### src/rtl/vga_frame_capture_pkg.sv
// Shared definitions for the VGA frame-capture block: default geometry, FSM states, pixel struct.
// Latency: n/a (types and constants only).
// Backpressure: n/a.
package vga_frame_capture_pkg;

    localparam int IMG_WIDTH_DEF    = 256;
    localparam int PANEL_HEIGHT_DEF = 64;
    localparam int FIFO_DEPTH_DEF   = 16;
    localparam int FB_AW_DEF        = 14;
    localparam int RGB_W            = 24;

    typedef enum logic [1:0] {
        ST_IDLE     = 2'd0,
        ST_WAIT_SOF = 2'd1,
        ST_CAPTURE  = 2'd2
    } cap_state_t;

    typedef struct packed {
        logic [7:0] r;
        logic [7:0] g;
        logic [7:0] b;
    } rgb888_t;

endpackage

### src/rtl/vga_frame_capture_fifo.sv
// Synchronous first-word-fall-through FIFO holding {last, addr, rgb} write entries.
// Latency: a push at edge N is visible on o_dout in the cycle after edge N.
// Backpressure: a push while full is accepted only if a pop happens in the same cycle; otherwise it is ignored.
module capture_fifo #(
    parameter int WIDTH = 39,
    parameter int DEPTH = 16
) (
    input  logic             i_clk,
    input  logic             i_rst_n,
    input  logic             i_push,
    input  logic             i_pop,
    input  logic [WIDTH-1:0] i_din,
    output logic [WIDTH-1:0] o_dout,
    output logic             o_full,
    output logic             o_empty
);
    localparam int PW = $clog2(DEPTH);
    localparam logic [PW:0] FULL_CNT = (PW+1)'(DEPTH);

    logic [WIDTH-1:0] r_mem [DEPTH];
    logic [PW-1:0]    r_wr_ptr;
    logic [PW-1:0]    r_rd_ptr;
    logic [PW:0]      r_count;
    logic             w_pop;
    logic             w_push_ok;

    assign o_full    = (r_count == FULL_CNT);
    assign o_empty   = (r_count == '0);
    assign w_pop     = i_pop & ~o_empty;
    assign w_push_ok = i_push & (~o_full | w_pop);
    assign o_dout    = r_mem[r_rd_ptr];

    // Storage array; contents need no reset because the pointers define what is valid.
    always_ff @(posedge i_clk) begin
        if (i_rst_n && w_push_ok) begin
            r_mem[r_wr_ptr] <= i_din;
        end
    end

    // Pointers wrap naturally (depth is a power of two); occupancy tracks pushes minus pops.
    always_ff @(posedge i_clk) begin
        if (!i_rst_n) begin
            r_wr_ptr <= '0;
            r_rd_ptr <= '0;
            r_count  <= '0;
        end else begin
            if (w_push_ok) r_wr_ptr <= r_wr_ptr + 1'b1;
            if (w_pop)     r_rd_ptr <= r_rd_ptr + 1'b1;
            case ({w_push_ok, w_pop})
                2'b10:   r_count <= r_count + 1'b1;
                2'b01:   r_count <= r_count - 1'b1;
                default: r_count <= r_count;
            endcase
        end
    end

endmodule

### src/rtl/vga_frame_capture.sv
// Captures the IMG_WIDTH x PANEL_HEIGHT window of a VGA pixel stream into the LED frame buffer.
// Latency: pixel in cycle N -> WR_VALID/WR_ADDR/WR_DATA in cycle N+2 when the FIFO is empty.
// Backpressure: WR_READY low holds the FIFO head; pixels arriving with the FIFO full are dropped and flag OVERFLOW.
module vga_frame_capture
    import vga_frame_capture_pkg::*;
#(
    parameter int IMG_WIDTH    = IMG_WIDTH_DEF,
    parameter int PANEL_HEIGHT = PANEL_HEIGHT_DEF,
    parameter int FIFO_DEPTH   = FIFO_DEPTH_DEF,
    parameter int FB_AW        = FB_AW_DEF
) (
    input  logic             i_pclk,
    input  logic             i_reset_n,
    input  logic [10:0]      i_addr_h,
    input  logic [9:0]       i_addr_v,
    input  logic [7:0]       i_vga_r,
    input  logic [7:0]       i_vga_g,
    input  logic [7:0]       i_vga_b,
    input  logic             i_cap_en,
    input  logic             i_cap_cont,
    input  logic             i_ovf_clr,
    output logic             o_wr_valid,
    input  logic             i_wr_ready,
    output logic [FB_AW-1:0] o_wr_addr,
    output logic [23:0]      o_wr_data,
    output logic             o_cap_busy,
    output logic             o_frame_done,
    output logic             o_overflow
);
    localparam int HW = $clog2(IMG_WIDTH);
    localparam int VW = $clog2(PANEL_HEIGHT);
    localparam int EW = FB_AW + RGB_W + 1;
    localparam logic [10:0] LIM_H = 11'(IMG_WIDTH);
    localparam logic [9:0]  LIM_V = 10'(PANEL_HEIGHT);

    cap_state_t       r_state;
    logic             r_stg_vld;
    logic             r_stg_last;
    logic [FB_AW-1:0] r_stg_addr;
    rgb888_t          r_stg_rgb;
    logic             r_frame_done;
    logic             r_overflow;

    logic             w_in_win;
    logic             w_sof;
    logic             w_last;
    logic             w_cap_px;
    logic [HW-1:0]    w_col;
    logic [VW-1:0]    w_row;
    logic [FB_AW-1:0] w_addr;
    logic [EW-1:0]    w_din;
    logic [EW-1:0]    w_dout;
    logic             w_full;
    logic             w_empty;
    logic             w_pop;
    logic             w_drop;

    assign w_in_win = (i_addr_h != 11'd0) && (i_addr_h <= LIM_H) &&
                      (i_addr_v != 10'd0) && (i_addr_v <= LIM_V);
    assign w_sof    = (i_addr_h == 11'd1) && (i_addr_v == 10'd1);
    assign w_last   = (i_addr_h == LIM_H) && (i_addr_v == LIM_V);

    // Window sizes are powers of two, so the row-major address is a plain concatenation.
    assign w_col  = i_addr_h[HW-1:0] - 1'b1;
    assign w_row  = i_addr_v[VW-1:0] - 1'b1;
    assign w_addr = {w_row, w_col};

    // Decide whether the current pixel is taken: the SOF pixel opens a frame, then every in-window pixel.
    always_comb begin
        w_cap_px = 1'b0;
        case (r_state)
            ST_WAIT_SOF: w_cap_px = i_cap_en & w_sof;
            ST_CAPTURE:  w_cap_px = i_cap_en & w_in_win;
            default:     w_cap_px = 1'b0;
        endcase
    end

    // Capture sequencing; dropping CAP_EN aborts immediately so the last marker never gets queued.
    always_ff @(posedge i_pclk) begin
        if (!i_reset_n) begin
            r_state <= ST_IDLE;
        end else begin
            case (r_state)
                ST_IDLE: begin
                    if (i_cap_en) r_state <= ST_WAIT_SOF;
                end
                ST_WAIT_SOF: begin
                    if (!i_cap_en)  r_state <= ST_IDLE;
                    else if (w_sof) r_state <= ST_CAPTURE;
                end
                ST_CAPTURE: begin
                    if (!i_cap_en)
                        r_state <= ST_IDLE;
                    else if (w_in_win && w_last)
                        r_state <= i_cap_cont ? ST_WAIT_SOF : ST_IDLE;
                end
                default: r_state <= ST_IDLE;
            endcase
        end
    end

    // Stage register decouples the window decode from the FIFO write.
    always_ff @(posedge i_pclk) begin
        if (!i_reset_n) begin
            r_stg_vld  <= 1'b0;
            r_stg_last <= 1'b0;
            r_stg_addr <= '0;
            r_stg_rgb  <= '0;
        end else begin
            r_stg_vld  <= w_cap_px;
            r_stg_last <= w_last;
            r_stg_addr <= w_addr;
            r_stg_rgb  <= '{r: i_vga_r, g: i_vga_g, b: i_vga_b};
        end
    end

    assign w_din  = {r_stg_last, r_stg_addr, r_stg_rgb};
    assign w_pop  = o_wr_valid & i_wr_ready;
    assign w_drop = r_stg_vld & w_full & ~w_pop;

    capture_fifo #(
        .WIDTH (EW),
        .DEPTH (FIFO_DEPTH)
    ) u_fifo (
        .i_clk   (i_pclk),
        .i_rst_n (i_reset_n),
        .i_push  (r_stg_vld),
        .i_pop   (w_pop),
        .i_din   (w_din),
        .o_dout  (w_dout),
        .o_full  (w_full),
        .o_empty (w_empty)
    );

    // Frame-done pulse after the last-marked entry leaves; overflow is sticky, set beats clear.
    always_ff @(posedge i_pclk) begin
        if (!i_reset_n) begin
            r_frame_done <= 1'b0;
            r_overflow   <= 1'b0;
        end else begin
            r_frame_done <= w_pop & w_dout[EW-1];
            if (w_drop)
                r_overflow <= 1'b1;
            else if (i_ovf_clr)
                r_overflow <= 1'b0;
        end
    end

    // Stale RAM contents are masked so the write port reads all-zero while idle.
    assign o_wr_valid   = ~w_empty;
    assign o_wr_addr    = w_empty ? '0 : w_dout[EW-2:RGB_W];
    assign o_wr_data    = w_empty ? '0 : w_dout[RGB_W-1:0];
    assign o_cap_busy   = (r_state != ST_IDLE) | r_stg_vld | ~w_empty;
    assign o_frame_done = r_frame_done;
    assign o_overflow   = r_overflow;

endmodule

### config.mk
export PLATFORM = ihp-sg13g2
export DESIGN_NAME = vga_frame_capture
export DESIGN_NICKNAME = d
export VERILOG_FILES = /design/src/rtl/vga_frame_capture_pkg.sv /design/src/rtl/vga_frame_capture_fifo.sv /design/src/rtl/vga_frame_capture.sv
export SDC_FILE = /design/constraint.sdc
export NUM_CORES = 1
export LEC_CHECK = 0
export BUFFER_PORTS_ARGS = -buffer_cell sg13g2_buf_2
export CAP_MARGIN = 0
export CORE_MARGIN = 25
export CORE_UTILIZATION = 36
export DETAILED_ROUTE_END_ITERATION = 10
export PLACE_DENSITY = 0.57
export SLEW_MARGIN = 10
export SYNTH_ARGS = -nofsm -noshare
export SYNTH_HDL_FRONTEND = slang
export SYNTH_SLANG_ARGS = --single-unit
### constraint.sdc
create_clock -name i_pclk -period 2.2 [get_ports i_pclk]
set_clock_uncertainty 0.2 [all_clocks]
set_input_delay 0.11 -clock i_pclk [delete_from_list [all_inputs] [get_ports i_pclk]]
set_output_delay 0.11 -clock i_pclk [all_outputs]
set_load 0.02 [all_outputs]
Yosys cells after proc, flatten, opt, wreduce, memory -nomap -nowiden
Memories as Yosys holds them, arrays and structs flattened. A register that Yosys moved wholly into a read port is not among the register bits.
Index checks and enable logic that the tools add are counted.

word-level totals
  register bits after elaboration = 57
  bits in latches = 0
  bits in writable memories = 624
  ROM bits = 0
  output and inout bits = 42
  word-level logic and storage cells = 79
  memories kept = 1

operators by class
  $add $sub $neg = 6
  $mul = 0
  div/mod/pow operators = 0
  magnitude comparators = 2
  equal/unequal tests = 12
  shift operators = 0
  mux-type cells = 17
  bitwise logic cells = 14
  reductions and logical operators = 15

memory list
  memory        words  bits a word  rd ports  clocked after memory_dff  wr ports  line                          text
  u_fifo.r_mem  16     39           1         1                         1         vga_frame_capture_fifo.sv:20  logic [WIDTH-1:0] r_mem [DEPTH];

operators by type and width
  kind                                                  number
  2-to-1 mux 24 bit                                     1
  2-to-1 mux 14 bit                                     1
  == test 11 x 1 -> 1 bit, second input constant        1
  == test 11 x 9 -> 1 bit, second input constant        1
  <= comparator 11 x 9 -> 1 bit, second input constant  1
  nonzero test 11 bit                                   1
  == test 10 x 1 -> 1 bit, second input constant        1
  == test 10 x 7 -> 1 bit, second input constant        1
  <= comparator 10 x 7 -> 1 bit, second input constant  1
  2-to-1 mux 2 bit                                      5
  one-hot mux 5 bit (2 select lines)                    1
  nonzero test 10 bit                                   1
  adder 4 x 1 -> 4 bit, second input constant           2
  bitwise AND 1 bit                                     8
  2-to-1 mux 4 bit                                      2
  subtractor 8 x 1 -> 8 bit, second input constant      1
  logical AND 1 bit                                     7
  inequality test 3 bit, second input constant          2
  one-hot mux 2 bit (3 select lines)                    1
  nonzero test 2 bit                                    3
  subtractor 6 x 1 -> 6 bit, second input constant      1
  adder 5 x 1 -> 5 bit, second input constant           1
  == test 5 bit, second input constant                  1
  logical NOT 5 bit                                     1
  10 further kinds                                      20

Depth between registers and ports, before layout
Gate-level depths: netlist (run 1).

  depth after elaboration = 9
  depth in mapped cells = 9
  mapped depth without buffers = 5

Cells and area by module
From an unflattened synthesis (run 1), not the netlist that was laid out.

second synthesis, totals
  cell total of the unflattened synthesis = 2077
  area total of the unflattened synthesis = 57840.0 um^2

by module, submodules not included
  module             instances  cells each  area each (um^2)
  capture_fifo       1          1881        54194.9
  vga_frame_capture  1          196         3645.1

Least setup slack after synthesis (run 1)
Ideal clock, no wire load.

  path type = register -> register
  start point = register u_fifo.r_count[0]
  end point = memory u_fifo.r_mem[6][28]
  library setup time = 0.122 ns
  arrival = 1.173 ns
  required time = 1.878 ns
  setup slack = 0.705 ns
  cell stages (with the launch flop) = 10
  buffers on the path = 4
  period minus slack after synthesis = 1.495 ns
  path through = dfrbpq_1 > buf_8 > or4_1 > nor3_2 > nor4_2 > nand3_1 > buf_8 > buf_16 > buf_16 > mux2_1

between the ends
  cells in the longest elaborated chain, start to end = 9
  elaborated cells between the ends (all ways) = 11
  classes of those cells = eq/ne: 1; mux: 2; bitwise: 6; reduce/logical: 2

RTL lines
  element                                   line                                                    text
  from (decl)                               vga_frame_capture_fifo.sv:23                            logic [PW:0] r_count;
  from (signal assigned)                    vga_frame_capture_fifo.sv:50                            2'b10: r_count <= r_count + 1'b1;
  from (signal assigned)                    vga_frame_capture_fifo.sv:51                            2'b01: r_count <= r_count - 1'b1;
  from (signal assigned)                    vga_frame_capture_fifo.sv:52                            default: r_count <= r_count;
  logical NOT 5 bit                         vga_frame_capture_fifo.sv:28                            assign o_empty = (r_count == '0);
  inverter 1 bit                            vga_frame_capture_fifo.sv:29, vga_frame_capture.sv:150
  bitwise AND 1 bit                         vga_frame_capture.sv:118                                assign w_pop = o_wr_valid & i_wr_ready;
  bitwise AND 1 bit                         vga_frame_capture_fifo.sv:29                            assign w_pop = i_pop & ~o_empty;
  bitwise OR 1 bit *                        vga_frame_capture_fifo.sv:30                            assign w_push_ok = i_push & (~o_full | w_pop);
  bitwise AND 1 bit *                       vga_frame_capture_fifo.sv:30
  logical AND 1 bit *                       vga_frame_capture_fifo.sv:35                            if (i_rst_n && w_push_ok) begin
  2-to-1 mux 1 bit *                        vga_frame_capture_fifo.sv:35
  2-to-1 mux 1 bit (not written as such) *  vga_frame_capture_fifo.sv:36                            r_mem[r_wr_ptr] <= i_din;
  to (decl)                                 vga_frame_capture_fifo.sv:20

Mark *: on every way between the ends. The rest lies on a longest branch, timed or not.

Worst setup path after layout (run 1)
  start point = input port i_addr_v[7]
  end point = register r_state[1]

between the ends
  cells in the longest elaborated chain, start to end = 6
  elaborated cells between the ends (all ways) = 12
  classes of those cells = order compare: 1; eq/ne: 4; reduce/logical: 7

RTL lines
  element                                                                                line                     text
  from (decl)                                                                            vga_frame_capture.sv:15  input logic [9:0] i_addr_v,
  parallel branches: the longest is 5 deep, another holds <= comparator 10 x 7 -> 1 bit  n/a
  AND reduction 3 bit (no source line) *                                                 n/a
  to (signal assigned)                                                                   vga_frame_capture.sv:95  r_state <= i_cap_cont ? ST_WAIT_SOF : ST_IDLE;
  to (decl)                                                                              vga_frame_capture.sv:36  cap_state_t r_state;

Mark *: on every way between the ends.
A chain may end at the register's enable or synchronous reset.

==> impl_metrics.tcl, run 1 <==
set metrics [dict create \
    clk_latency_ps 350 \
    finalMaxSlewViolations 0 \
    ys_ff_latch 685 \
    maxCapViolCount 0 \
    cp_data_required_time_ps 2230 \
    synth_cell_types 34 \
    final_antenna_net_count 0 \
    grt_pass1_vias 20400 \
    grt_pass1_wl_um 161000 \
    path_class "in -> reg" \
    seq_area_frac_synth_pct 57.3 \
    tapCellCount 0 \
    drive_gt1_share_pct 11.6 \
    cts_root_buf "buf_16" \
    vias 18100 \
    clk_pin_slew_worst_paths_ps 30 \
    numCtsBuffers 103 \
    dr.pass1.iters 4 \
    cts_sinks 685 \
    nets 3161 \
    critical_path.max_fanout 2 \
    wl_per_cell_um 35.1 \
    drc 0 \
    fin_cells 3119 \
    fmax_ghz 0.456 \
    dieWidth_um 453 \
    violations "max-fanout violations" \
    synth_warnings 1 \
    finalSetupTns_ps 0 \
    arrival_ps 2220 \
    start_util_pct 36.3 \
    placed_area_sq_mm 0.0634 \
    wirelength_um 110000 \
    fin_crit_sh_pct 99.7 \
    slew_headroom_pct 84.3 \
    final_cell_area_sq_mm 0.0700 \
    avgSynthCellArea_sq_um 28.0 \
    min_period_ps 2190 \
    gr-total-overflow 0 \
    syn_inst 2088 \
    gp_routability_congestion 0.478 \
    drv_fanout 1 \
    rows 106 \
    viasPerCell 5.80 \
    cts_tree "done" \
    status "finished with violations" \
    fillCellCount 9034 \
    port_buffers 92 \
    final_common_cell "tiehi" \
    final_cell_mix "tiehi (685), dfrbpq_1 (683), mux2_1 (664)" \
    antenna_cells 0 \
    die_y_um 453 \
    core_region_area_sq_mm 0.161 \
    antenna_found_initial 0 \
    ctsLongestPathBuffers 3 \
    fp.dieArea_sq_mm 0.205 \
    max-vdd-ir-drop_uv 6810 \
    final_hold_viol_count 0 \
    hold_class "in -> reg" \
    cts_htree_levels 4 \
    area_growth_syn_to_layout_pct 19.6 \
    track_usage_pct 6.88 \
    post-place-cells 2921 \
    grt_max_degree 17 \
    tightest_slew_ps 394 \
    critPathCaptureType "flip-flop" \
    drt_iter0_markers 710 \
    setup_viol 0 \
    power_leakage_uw 6.21 \
    syn-cell-area_sq_mm 0.0585 \
    utilization_pct 43.4 \
    hpwl_um 79700 \
    powerDensity_mw_per_mm2 418 \
    setup_ws_ps 7.48 \
    place_ws_ps -29.5 \
    ios 93 \
    rsz0062_at_grt "yes" \
    start_kind "input pin" \
]
## cell usage after synthesis (all sizes together)
cell type	instances	area, sq um
o21ai	45	408
a21oi	51	463
and4	2	29.0
xor2	9	131
nor2b	44	399
and3	4	50.8
mux4	157	5980
nor3	7	85.3
nand4	4	43.5
nand2	64	468
and2	28	254
or3	2	25.4
or2	3	27.2
inv	9	50.8
xnor2	8	116
nor4	7	120
buf	244	3850
nor2	28	203
nand3	6	54.4
nand3b	2	25.4
dfrbpq	685	33600
or4	2	29.0
tiehi	1	7.26
a22oi	2	21.7
nand2b	10	90.7
mux2	664	12000
## through the flow
| step | power, uW | hold slack, ps |
|---|---|---|
| after floorplan | 17800 | 1.28 |
| after global placement | 18000 | 67.8 |
| after detailed placement | 18000 | 66.8 |
| after CTS | 29400 | 1.33 |
| after global routing | 29900 | 6.52 |
| final | 29300 | 87.9 |
## metal layers
layer,global-route usage (%),vias up,wire (um)
Metal5,0,-,0
Metal4,0.0224,0,771
Metal3,11.9,110,51300
Metal2,16.0,8395,57400
Metal1,-,9597,-
## repair_timing
action / 4_1_cts / 5_1_grt
hold buffers: 71 / 1
endpoints found under the hold margin: 51 / 1
gates cloned: 0 / 0
pin swaps: 2 / 5
setup buffers: 3 / 9
setup endpoints to repair: 46 / 37
gates resized for setup: 18 / 21
## registers in the layout (all words and copies together), names as in the netlist, named ones only
signal,cells
r_state,2
r_stg_rgb,24
u_fifo.r_wr_ptr,4
u_fifo.r_rd_ptr,4
u_fifo.r_mem,624
r_stg_vld,1
u_fifo.r_count,5
r_stg_addr,14
o_frame_done,1
o_overflow,1
r_stg_last,1
## cell families (layout without fill, tap and decap cells)
logic type | count (synthesis) | in the layout | share of synthesized area [%]
other cells | 1 | 685 | 0.0124
mux | 821 | 821 | 30.8
buf+inv | 253 | 600 | 6.66
simple gates | 213 | 213 | 3.25
xor+xnor | 17 | 17 | 0.422
flops | 685 | 685 | 57.3
compound gates | 98 | 98 | 1.52
## layout make-up
class	count	area, sq um	area share, %
flip-flops and latches	685	33600	47.9
repair buffers	477	5210	7.43
clock buffers	114	5150	7.35
tie cells	685	4970	7.10
inverters	9	50.8	0.0726
multi-input cells	1149	21100	30.1
## path summary, 6_finish.rpt
check                                        end  cells after the start                           start  slack [ps]
setup / recovery         r_state[1]$_SDFFE_PN0P_                     10                     i_addr_v[7]           7
hold / removal          r_stg_rgb[14]$_SDFF_PN0_                      3                      i_vga_g[6]          90
setup reg to reg  u_fifo.r_mem[10][31]$_DFFE_PP_                      7  u_fifo.r_count[0]$_SDFFE_PN0P_         280
hold reg to reg     u_fifo.r_mem[6][4]$_DFFE_PP_                      1    u_fifo.r_mem[6][4]$_DFFE_PP_         110
## worst max-delay path: stages
cell and delay [ps]:
dlygate4sd3_1 360, buf_2 80, nor2_1 40, dlygate4sd3_1 380, and4_1 150, nand4_1 120
dlygate4sd3_1 430, or2_1 110, a21oi_1 70, dlygate4sd3_1 380
## power breakdown
part           switching [uW]  internal, uW
Combinational             545           482
Clock                    3810          7480
Sequential               39.1         16900
No activity file was read; power rests on OpenSTA's default activity.
==> inputs of run 2 (changes only) <==
--- a/config.mk
+++ b/config.mk
@@ -10,8 +10,9 @@
 export CORE_MARGIN = 25
 export CORE_UTILIZATION = 36
 export DETAILED_ROUTE_END_ITERATION = 10
-export PLACE_DENSITY = 0.57
+export PLACE_DENSITY = 0.58
 export SLEW_MARGIN = 10
 export SYNTH_ARGS = -nofsm -noshare
 export SYNTH_HDL_FRONTEND = slang
+export SYNTH_HIERARCHICAL = 1
 export SYNTH_SLANG_ARGS = --single-unit
==> impl_metrics.tcl, run 2 <==
set metrics [dict create \
    rows 105 \
    yosys.area.top_type_share_pct 58.0 \
    synth.top_cells.by_count "dfrbpq_1 (685), mux2_1 (630), mux4_1 (156)" \
    fin_cells 3108 \
    powerDensity_mw_per_mm2 409 \
    track_usage_pct 7.36 \
    syn_inst 2077 \
    synth_warnings 4 \
    port_buffers 92 \
    drv_fanout 1 \
    setup_viol 0 \
    cts_root_buf "buf_16" \
    vias 18500 \
    max-vdd-ir-drop_uv 5960 \
    wirelength_um 116000 \
    synth_xor_area_share_pct 0.326 \
    arrival_ps 2100 \
    critPathCaptureType "flip-flop" \
    setup_ws_ps 129 \
    synth_comb_area_leader "multiplexers" \
    syn-cell-area_sq_mm 0.0578 \
    start_kind "input pin" \
    fillCellCount 8860 \
    viasPerCell 5.94 \
    synth_compound_area_share_pct 1.95 \
    die_y_um 451 \
    synth_mux_area_share_pct 30.0 \
    dr.pass1.iters 4 \
    ys_ff_latch 685 \
    final_antenna_net_count 0 \
    finalMaxSlewViolations 0 \
    grt_max_degree 17 \
    area_growth_syn_to_layout_pct 21.1 \
    grt_pass1_vias 20400 \
    fmax_ghz 0.483 \
    critical_path.max_fanout 7 \
    grt_pass1_wl_um 169000 \
    place_ws_ps 47.6 \
    placed_area_sq_mm 0.0633 \
    antenna_cells 0 \
    maxCapViolCount 0 \
    synthFlopType "dfrbpq_1" \
    largest_register_ffs 624 \
    cts_sinks 685 \
    tapCellCount 0 \
    gp_routability_congestion 0.480 \
    drt_iter0_markers 767 \
    avgSynthCellArea_sq_um 27.8 \
    hold_class "in -> reg" \
    status "finished with violations" \
    final_cell_mix "tiehi (685), dfrbpq_1 (684), mux2_1 (630)" \
    post-place-cells 2924 \
    synth_area_leaders "dfrbpq_1 (58%), mux2_1 (20%), mux4_1 (10%), buf_8 (1.8%), buf_1 (1.7%)" \
    synth_top_area_cell "dfrbpq_1" \
    numCtsBuffers 103 \
    fin_crit_sh_pct 94.1 \
    clk_latency_ps 350 \
    final_common_cell "tiehi" \
    regMostFlops "u_fifo/r_mem" \
    final_hold_viol_count 0 \
    power_leakage_uw 6.05 \
    largestRegisters "u_fifo/r_mem (624), r_stg_rgb (24), r_stg_addr (14)" \
    rsz0062_at_grt "yes" \
    hpwl_um 84700 \
    dr_wl_metal4_um 997 \
    utilization_pct 44.1 \
    clk_pin_slew_worst_paths_ps 20 \
    metal2Wirelength_um 64000 \
    drive_gt1_share_pct 13.0 \
    drc 0 \
    ios 93 \
    cp_data_required_time_ps 2230 \
    cts_htree_levels 4 \
    ctsLongestPathBuffers 3 \
    synth_cell_types 34 \
    dieWidth_um 451 \
    violations "max-fanout violations" \
    slew_headroom_pct 85.3 \
    wl_metal3_um 51100 \
    gr-total-overflow 0 \
    final_cell_area_sq_mm 0.0701 \
    synthSimpleGateAreaFrac_pct 3.71 \
    nets 3150 \
    path_class "in -> reg" \
    fp.dieArea_sq_mm 0.203 \
    synth_most_common_cell "dfrbpq_1" \
    antenna_found_initial 0 \
    tightest_slew_ps 369 \
    core_region_area_sq_mm 0.159 \
    start_util_pct 36.4 \
    wl_per_cell_um 37.4 \
    seq_area_frac_synth_pct 58.0 \
    cts_tree "done" \
    min_period_ps 2070 \
]
run 2: layout make-up:
cell class / instances / area [sq um] / area share (%)
Clock buffer: 114 / 5150 / 7.35
Inverter: 14 / 76.2 / 0.109
Multi-Input combinational cell: 1138 / 20900 / 29.8
Sequential cell: 685 / 33600 / 47.9
Tie cell: 685 / 4970 / 7.10
Timing Repair Buffer: 472 / 5410 / 7.72
run 2: cells by family after synthesis:
kind of cell | count (synthesis)
buffers and inverters | 252
AOI/OAI and AO/OA | 108
other | 2
DFF | 685
and+or+nand+nor | 231
xor gates and xnor gates | 13
muxes | 786
run 2: what timing repair did:
item	in CTS	in global routing
setup endpoints to repair	33	320
setup buffers	0	3
endpoints found under the hold margin	47	6
pin swaps	0	5
resized for setup	29	82
hold buffers	62	6
run 2: power breakdown:
part	switching [uW]	internal, uW
Sequential	30.2	16900
Combinational	296	131
Clock	3790	7480
run 2: worst paths after layout:
kind | startpoint | end | slack [ps] | cells past startpoint
max | i_reset_n | r_stg_vld$_SDFF_PN0_ | 130 | 9
max reg2reg | u_fifo/r_count[1]$_SDFFE_PN0P_ | u_fifo/r_mem[13][23]$_DFFE_PP_ | 170 | 11
min reg2reg | r_stg_addr[0]$_SDFF_PN0_ | u_fifo/r_mem[10][24]$_DFFE_PP_ | 110 | 1
min | i_vga_b[6] | r_stg_rgb[6]$_SDFF_PN0_ | 100 | 3
run 2: metrics by stage:
step | setup TNS, ps | total power (uW) | hold slack [ps]
floorplan | 0 | 17300 | -37.2
global placement | 0 | 17400 | 67.1
detailed placement | 0 | 17400 | 66.1
CTS | 0 | 28700 | 4.27
global route | -4.70 | 29300 | 4.46
finish | 0 | 28700 | 95.0
run 2: worst max-delay path, stage by stage:
cell           delay [ps]
dlygate4sd3_1         350
buf_2                 220
buf_2                 220
nand2_1               170
nor2_1                 90
nand3_1                90
dlygate4sd3_1         410
o21ai_1                40
dlygate4sd3_1         380
run 2: metal layers:
layer	share of wire, %	track usage, %	vias to the layer above
Metal1	-	-	9645
Metal2	55	18.2	8650
Metal3	44	11.8	153
Metal4	0.86	0.0410	3
Metal5	0.040	0	-
